**config.mk**
```make
export PLATFORM = ihp-sg13g2
export DESIGN_NAME = writeback_regfile_flat
export DESIGN_NICKNAME = d
export VERILOG_FILES = /design/src/rtl/writeback_regfile_if.sv /design/src/rtl/writeback_regfile.sv /design/src/flat_wrapper.sv
export SDC_FILE = /design/constraint.sdc
export NUM_CORES = 2
export LEC_CHECK = 0
export BUFFER_PORTS_ARGS = -buffer_cell sg13g2_buf_4
export CAP_MARGIN = 10
export CORE_MARGIN = 20
export CORE_UTILIZATION = 40
export CTS_CLUSTER_SIZE = 5
export DETAILED_ROUTE_END_ITERATION = 10
export PLACE_DENSITY = 0.7
export SLEW_MARGIN = 0
export SYNTH_ARGS = -nofsm -noshare
export SYNTH_HDL_FRONTEND = slang
export SYNTH_SLANG_ARGS = --single-unit
```
**constraint.sdc**
```tcl
create_clock -name clk -period 2 [get_ports clk]
set_input_delay 0.1 -clock clk [delete_from_list [all_inputs] [get_ports clk]]
set_output_delay 0.1 -clock clk [all_outputs]
set_load 0.03 [all_outputs]
```
**src/rtl/writeback_regfile_if.sv**
```systemverilog
// Shared types and the memory-stage -> writeback bus.
//
// writeback_regfile_pkg : data types used on the writeback side
//   UIntX  - integer register value (32 bits)
//   InstPc - instruction address (32 bits)
//   IId    - instruction id (8 bits)
//   FwCtrl - writeback forwarding record {valid, can_forward, addr, wdata}
//
// writeback_regfile_if  : one completed instruction per cycle from the
// memory stage, plus the trap/flush kill.
//   master - driven by the memory stage / trap logic
//   slave  - consumed by writeback_regfile
package writeback_regfile_pkg;
  typedef logic [31:0] UIntX;
  typedef logic [31:0] InstPc;
  typedef logic [7:0]  IId;

  typedef struct packed {
    logic       valid;
    logic       can_forward;
    logic [4:0] addr;
    UIntX       wdata;
  } FwCtrl;
endpackage

interface writeback_regfile_if;
  import writeback_regfile_pkg::*;

  logic       mem_wb_valid;
  InstPc      mem_wb_pc;
  IId         mem_wb_inst_id;
  logic       mem_wb_rf_wen;
  logic [4:0] mem_wb_addr;
  UIntX       mem_wb_wdata;
  logic       wb_kill;

  modport master (
    output mem_wb_valid, mem_wb_pc, mem_wb_inst_id, mem_wb_rf_wen,
           mem_wb_addr, mem_wb_wdata, wb_kill
  );

  modport slave (
    input  mem_wb_valid, mem_wb_pc, mem_wb_inst_id, mem_wb_rf_wen,
           mem_wb_addr, mem_wb_wdata, wb_kill
  );
endinterface

```
**src/rtl/writeback_regfile.sv**
```systemverilog
// Final pipeline stage and owner of the 32-entry architectural register file.
// An instruction from the memory stage is latched into a one-entry stage
// register, then commits into the register file at the following edge.
// While it sits in the stage register it is visible on the forwarding record
// so consumers never see a gap between capture and regfile update.
//
// Optional feature macro: WB_RETIRE_COUNTER_EN adds output wb_retire_count
// (wrapping count of committed instructions, RETIRE_W bits wide).
//
// Ports:
//   clk               clock
//   reset             synchronous, active-high reset
//   mem_wb            memory-stage bus (slave side)
//   regfile           architectural registers, entry 0 hard-wired to 0
//   dh_wb_fw          forwarding record for the instruction now committing
//   wb_retire_valid   pulses in the cycle an instruction commits
//   wb_retire_inst_id id of the committing instruction
//   wb_retire_pc      PC of the committing instruction
//   wb_retire_count   committed-instruction count (macro only)
module writeback_regfile
  import writeback_regfile_pkg::*;
#(
  parameter int unsigned RETIRE_W = 64
)
(
  input  logic                  clk,
  input  logic                  reset,
  writeback_regfile_if.slave    mem_wb,
  output UIntX [31:0]           regfile,
  output FwCtrl                 dh_wb_fw,
`ifdef WB_RETIRE_COUNTER_EN
  output logic [RETIRE_W-1:0]   wb_retire_count,
`endif
  output logic                  wb_retire_valid,
  output IId                    wb_retire_inst_id,
  output InstPc                 wb_retire_pc
);

  typedef struct packed {
    logic       v;
    InstPc      pc;
    IId         inst_id;
    logic       rf_wen;
    logic [4:0] addr;
    UIntX       wdata;
  } stage_t;

  stage_t      s_d, s_q;
  // Entry 0 has no storage; it is spliced in as a constant below.
  UIntX [31:1] rf_q;
  logic        commit_wr;

  // Payload loads every cycle; only the valid bit is qualified by the kill.
  always_comb begin
    s_d         = '0;
    s_d.v       = mem_wb.mem_wb_valid && !mem_wb.wb_kill;
    s_d.pc      = mem_wb.mem_wb_pc;
    s_d.inst_id = mem_wb.mem_wb_inst_id;
    s_d.rf_wen  = mem_wb.mem_wb_rf_wen;
    s_d.addr    = mem_wb.mem_wb_addr;
    s_d.wdata   = mem_wb.mem_wb_wdata;
  end

  assign commit_wr = s_q.v && s_q.rf_wen && (s_q.addr != 5'd0);

  // Reset takes priority, so a commit pending in the reset cycle is dropped.
  always_ff @(posedge clk) begin
    if (reset) begin
      s_q  <= '0;
      // NOTE: the register file is reset explicitly because software relies
      // on all registers reading 0 after reset; this forces flops, not RAM.
      rf_q <= '0;
    end else begin
      // NOTE: non-blocking updates let the commit read the old s_q while
      // s_q is overwritten with the next instruction at the same edge.
      s_q <= s_d;
      if (commit_wr) rf_q[s_q.addr] <= s_q.wdata;
    end
  end

  assign regfile = {rf_q, UIntX'(0)};

  // Writeback data is final, so anything valid here can always forward.
  always_comb begin
    dh_wb_fw = '0;
    if (commit_wr) begin
      dh_wb_fw.valid       = 1'b1;
      dh_wb_fw.can_forward = 1'b1;
      dh_wb_fw.addr        = s_q.addr;
      dh_wb_fw.wdata       = s_q.wdata;
    end
  end

  // Every instruction in the stage retires, writing or not.
  assign wb_retire_valid   = s_q.v;
  assign wb_retire_inst_id = s_q.inst_id;
  assign wb_retire_pc      = s_q.pc;

`ifdef WB_RETIRE_COUNTER_EN
  logic [RETIRE_W-1:0] retire_cnt_q;

  always_ff @(posedge clk) begin
    if (reset)      retire_cnt_q <= '0;
    else if (s_q.v) retire_cnt_q <= retire_cnt_q + 1'b1;
  end

  assign wb_retire_count = retire_cnt_q;
`endif

endmodule

```
**src/flat_wrapper.sv**
```systemverilog
// flat-port wrapper written by rule: the top's interface ports become plain ports
module writeback_regfile_flat import writeback_regfile_pkg::*;
#(
  parameter int unsigned RETIRE_W = 64
)
  (clk, reset, regfile, dh_wb_fw, wb_retire_valid, wb_retire_inst_id, wb_retire_pc, mem_wb_mem_wb_valid, mem_wb_mem_wb_pc, mem_wb_mem_wb_inst_id, mem_wb_mem_wb_rf_wen, mem_wb_mem_wb_addr, mem_wb_mem_wb_wdata, mem_wb_wb_kill);
  writeback_regfile_if mem_wb_i ();
  input  logic clk;
  input  logic reset;
  output UIntX [31:0] regfile;
  output FwCtrl dh_wb_fw;
  output logic wb_retire_valid;
  output IId wb_retire_inst_id;
  output InstPc wb_retire_pc;
  input wire logic [$bits(mem_wb_i.mem_wb_valid)-1:0] mem_wb_mem_wb_valid;
  input wire logic [$bits(mem_wb_i.mem_wb_pc)-1:0] mem_wb_mem_wb_pc;
  input wire logic [$bits(mem_wb_i.mem_wb_inst_id)-1:0] mem_wb_mem_wb_inst_id;
  input wire logic [$bits(mem_wb_i.mem_wb_rf_wen)-1:0] mem_wb_mem_wb_rf_wen;
  input wire logic [$bits(mem_wb_i.mem_wb_addr)-1:0] mem_wb_mem_wb_addr;
  input wire logic [$bits(mem_wb_i.mem_wb_wdata)-1:0] mem_wb_mem_wb_wdata;
  input wire logic [$bits(mem_wb_i.wb_kill)-1:0] mem_wb_wb_kill;
  assign mem_wb_i.mem_wb_valid = mem_wb_mem_wb_valid;
  assign mem_wb_i.mem_wb_pc = mem_wb_mem_wb_pc;
  assign mem_wb_i.mem_wb_inst_id = mem_wb_mem_wb_inst_id;
  assign mem_wb_i.mem_wb_rf_wen = mem_wb_mem_wb_rf_wen;
  assign mem_wb_i.mem_wb_addr = mem_wb_mem_wb_addr;
  assign mem_wb_i.mem_wb_wdata = mem_wb_mem_wb_wdata;
  assign mem_wb_i.wb_kill = mem_wb_wb_kill;
  writeback_regfile #(.RETIRE_W(RETIRE_W)) u_core (.clk(clk), .reset(reset), .mem_wb(mem_wb_i), .regfile(regfile), .dh_wb_fw(dh_wb_fw), .wb_retire_valid(wb_retire_valid), .wb_retire_inst_id(wb_retire_inst_id), .wb_retire_pc(wb_retire_pc));
endmodule
```
==> flow_metrics.tcl <==
set metrics [dict create \
    synth.area.top_cells "dfrbpq_1, mux2_1, nor2b_1" \
    worst_ep_arrival_time_ns 1.64 \
    syn_inst 3723 \
    synth-seq-area-share_pct 60.23 \
    grt_max_degree 17 \
    cts_max_level 5 \
    p_int_mw 49.34 \
    cpPeakStageDelay_ns 0.26 \
    rr_startpoint "u_core.s_q[32]$_SDFF_PP0_" \
    dr_wl_metal3_um 121500 \
    viasPerCell 5.309 \
    vias 34127 \
    power_density_nw_per_um2 469.3 \
    tns_ns 0 \
    routed_wirelength_um 264500 \
    wl_metal2_um 138000 \
    clockRootBuffer "buf_16" \
    skew_ns 0.01329 \
    crit_top_cell "buf_4" \
    synth_area_um2 87100 \
    irDropWorstVdd_v 0.01019 \
    switchingPower_mw 9.076 \
    synth.most_common_cell "nor2b_1" \
    avgSynthCellArea_um2 23.40 \
    max_freq_mhz 575.0 \
    start_util_pct 40.53 \
    pin_count 1186 \
    post-route-min-period_ns 1.739 \
    metal3_usage_pct 21.40 \
    p_sw_share_pct 15.53 \
    nWellTaps 0 \
    max_slew_margin_pct 66.33 \
    dieWidth_um 506.6 \
    die-area_um2 256700 \
    violations "max-fanout violations" \
    fanout_violations 1 \
    hold_class "primary input to register" \
    path_cells "nor2_1 > a21oi_1 > buf_4 > buf_4 > buf_2 > and2_1 > buf_4" \
    cts_made_buffers 264 \
    clk_pin_slew_ns 0.02 \
    core_area_um2 214900 \
    synth_top_area_cell "dfrbpq_1" \
    drive_gt1_share_pct 24.21 \
    pwr-share-clk_pct 47.8 \
    hold_depth 5 \
    antenna_left 0 \
    worstMarginPinSlew_ns 0.8443 \
    status "complete, but fails checks" \
    clockBufferDepth 4 \
    io_buffer_count 1153 \
    worstSetupPathType "register to output pin" \
    reg2reg_slack_ns 0.33 \
    drt_pass1_iterations 5 \
    fp-row-count 122 \
    grt.busiest_layer "Metal2" \
    ys_ff_latch 1071 \
    finalCritPeriodShare_pct 86.96 \
    antenna_found_initial 3 \
    dp_hpwl_um 212200 \
    seqPwrFrac_pct 49.9 \
    finalNetCount 6501 \
    antenna_cells 0 \
    drc 0 \
    hold_viol 0 \
    r2r_cells 6 \
    grt_util_metal2_pct 30.55 \
    route.metal4.wl_um 5071 \
    final_cells 6428 \
    critPathCaptureType "output pin" \
    grt_pass1_vias 36141 \
    worstPathRequired_ns 1.90 \
    path_max_fanout 8 \
    placed_cells 6068 \
    grt_pass1_wl_um 354900 \
    gp_congestion 0.6302 \
    p_leak_nw 6821 \
    setup_viol 0 \
    tritoncts "built" \
    maxSlewViolCount 0 \
    combPwrFrac_pct 2.3 \
    grt_use_metal4_pct 0.1650 \
    wire_per_inst_um 41.15 \
    grt.total_usage_pct 12.82 \
    die_h_um 506.6 \
    synth_ff_type "dfrbpq_1" \
    area_delta_synth_final_pct 42.94 \
    overflow 0 \
    numClockSinks 1071 \
    maxCapViolCount 0 \
    cp_slowest_cell "nor2_1" \
    critPathTopFamily "buffers and inverters" \
    start_kind "register" \
    r2r_end "u_core.regfile[426]$_SDFFE_PP0P_" \
    yosys.area.top_type_share_pct 60.23 \
    clk_latency_ns 0.44 \
    synth_commonest_cells "nor2b_1, dfrbpq_1, mux2_1, buf_1, buf_2" \
    yosysUniqueCellTypes 30 \
    ys_warn_count 1 \
    rsz0062_at_grt "false" \
    cp.buffers_inverters 4 \
    hold_path_startpoint "reset" \
    drt_iter0_markers 1871 \
    min_to "u_core.regfile[970]$_SDFFE_PP0P_" \
]
## worst reg2reg max path, stage by stage, from the launching register on
cell	delay, ns
dfrbpq_1	0.26
and3_1	0.24
buf_1	0.17
nand4_1	0.17
buf_1	0.27
buf_1	0.26
mux2_1	0.19
## worst max-delay path by stage
stage               depth (start not counted)                                to                         startpoint
floorplan                                   7  u_core.regfile[326]$_SDFFE_PP0P_  u_core.wb_retire_valid$_SDFF_PP0_
detailed placement                          8  u_core.regfile[631]$_SDFFE_PP0P_                              reset
finish                                      7                      dh_wb_fw[29]          u_core.s_q[32]$_SDFF_PP0_
global route                                7                      dh_wb_fw[24]          u_core.s_q[32]$_SDFF_PP0_
global placement                            8  u_core.regfile[567]$_SDFFE_PP0P_                              reset
CTS                                         8                      dh_wb_fw[24]          u_core.s_q[35]$_SDFF_PP0_
## power by group through the flow
stage	clock network (mW)	logic [mW]	registers (mW)
2_1_floorplan	0	0.729	29.4
3_3_place_gp	0	1.19	29.4
3_5_place_dp	0	1.19	29.4
4_1_cts	27.9	1.31	29.2
5_1_grt	28.8	1.48	29.2
6_report	27.9	1.35	29.2
## through the flow
step | util, % | power [mW] | setup slack, ns | instance area, um2 | hold WS [ns]
3_5_place_dp | 51.50 | 30.57 | 0.3043 | 110700 | 0.2537
3_3_place_gp | 51.50 | 30.56 | 0.3167 | 110700 | 0.2530
4_1_cts | 57.92 | 58.38 | 0.02531 | 124500 | 0.05518
5_1_grt | 57.92 | 59.41 | 0.02704 | 124500 | 0.06561
2_1_floorplan | - | 30.08 | 0.8397 | 95090 | 0.1581
6_report | 57.92 | 58.43 | 0.2609 | 124500 | 0.1406
## timing repair
action,CTS,global route
hold buffers,85,0
setup buffers,0,0
setup endpoints to repair,9,8
endpoints found under the hold margin,79,0
resized for setup,2,4
## final cells by class
class | count | area [um2]
clock buffer | 274 | 12410
clock inverter | 1 | 5.443
fill | 10524 | 90440
inverter | 5 | 29.03
multi-input combinational | 2176 | 28820
sequential | 1071 | 52470
tie | 1103 | 8005
timing repair buffer | 1798 | 22770
## layout by cell type (no fill, tap or decap), drive strengths merged
cell,netlist,routed
and4,1,1
inv,5,6
or2,1,1
dfrbpq,1071,1071
nand4,16,16
tiehi,1,1071
and2,34,34
or4,1,1
nor4,1,1
and3,3,3
nor2b,1104,1104
nand3,10,10
mux2,992,992
nor3,2,2
nor2,5,5
buf,469,1987
dlygate4sd3,0,85
nand2,2,2
a21oi,1,1
nand3b,3,3
tielo,1,32
## flip-flops by register name, summed over array words and instances (netlist names)
register / cells
u_core.wb_retire_pc: 32
u_core.wb_retire_valid: 1
u_core.regfile: 992
u_core.wb_retire_inst_id: 8
u_core.s_q: 38
## cell families (layout without fill, tap and decap cells)
kind of cell | Yosys count | after routing | share of synthesized area [%]
AND/OR/NAND/NOR | 1183 | 1183 | 12.41
flip-flops | 1071 | 1071 | 60.23
multiplexers | 992 | 992 | 20.66
buffers and inverters | 474 | 2078 | 6.662
other | 2 | 1103 | 0.01666
AO/OA/AOI/OAI | 1 | 1 | 0.01042
## routing by layer
layer	vias up	share of wire, %
Metal5	-	0.0076
Metal4	4	1.9
Metal3	535	46
Metal2	16274	52
Metal1	17314	-
(Power assumes the default switching activity.)
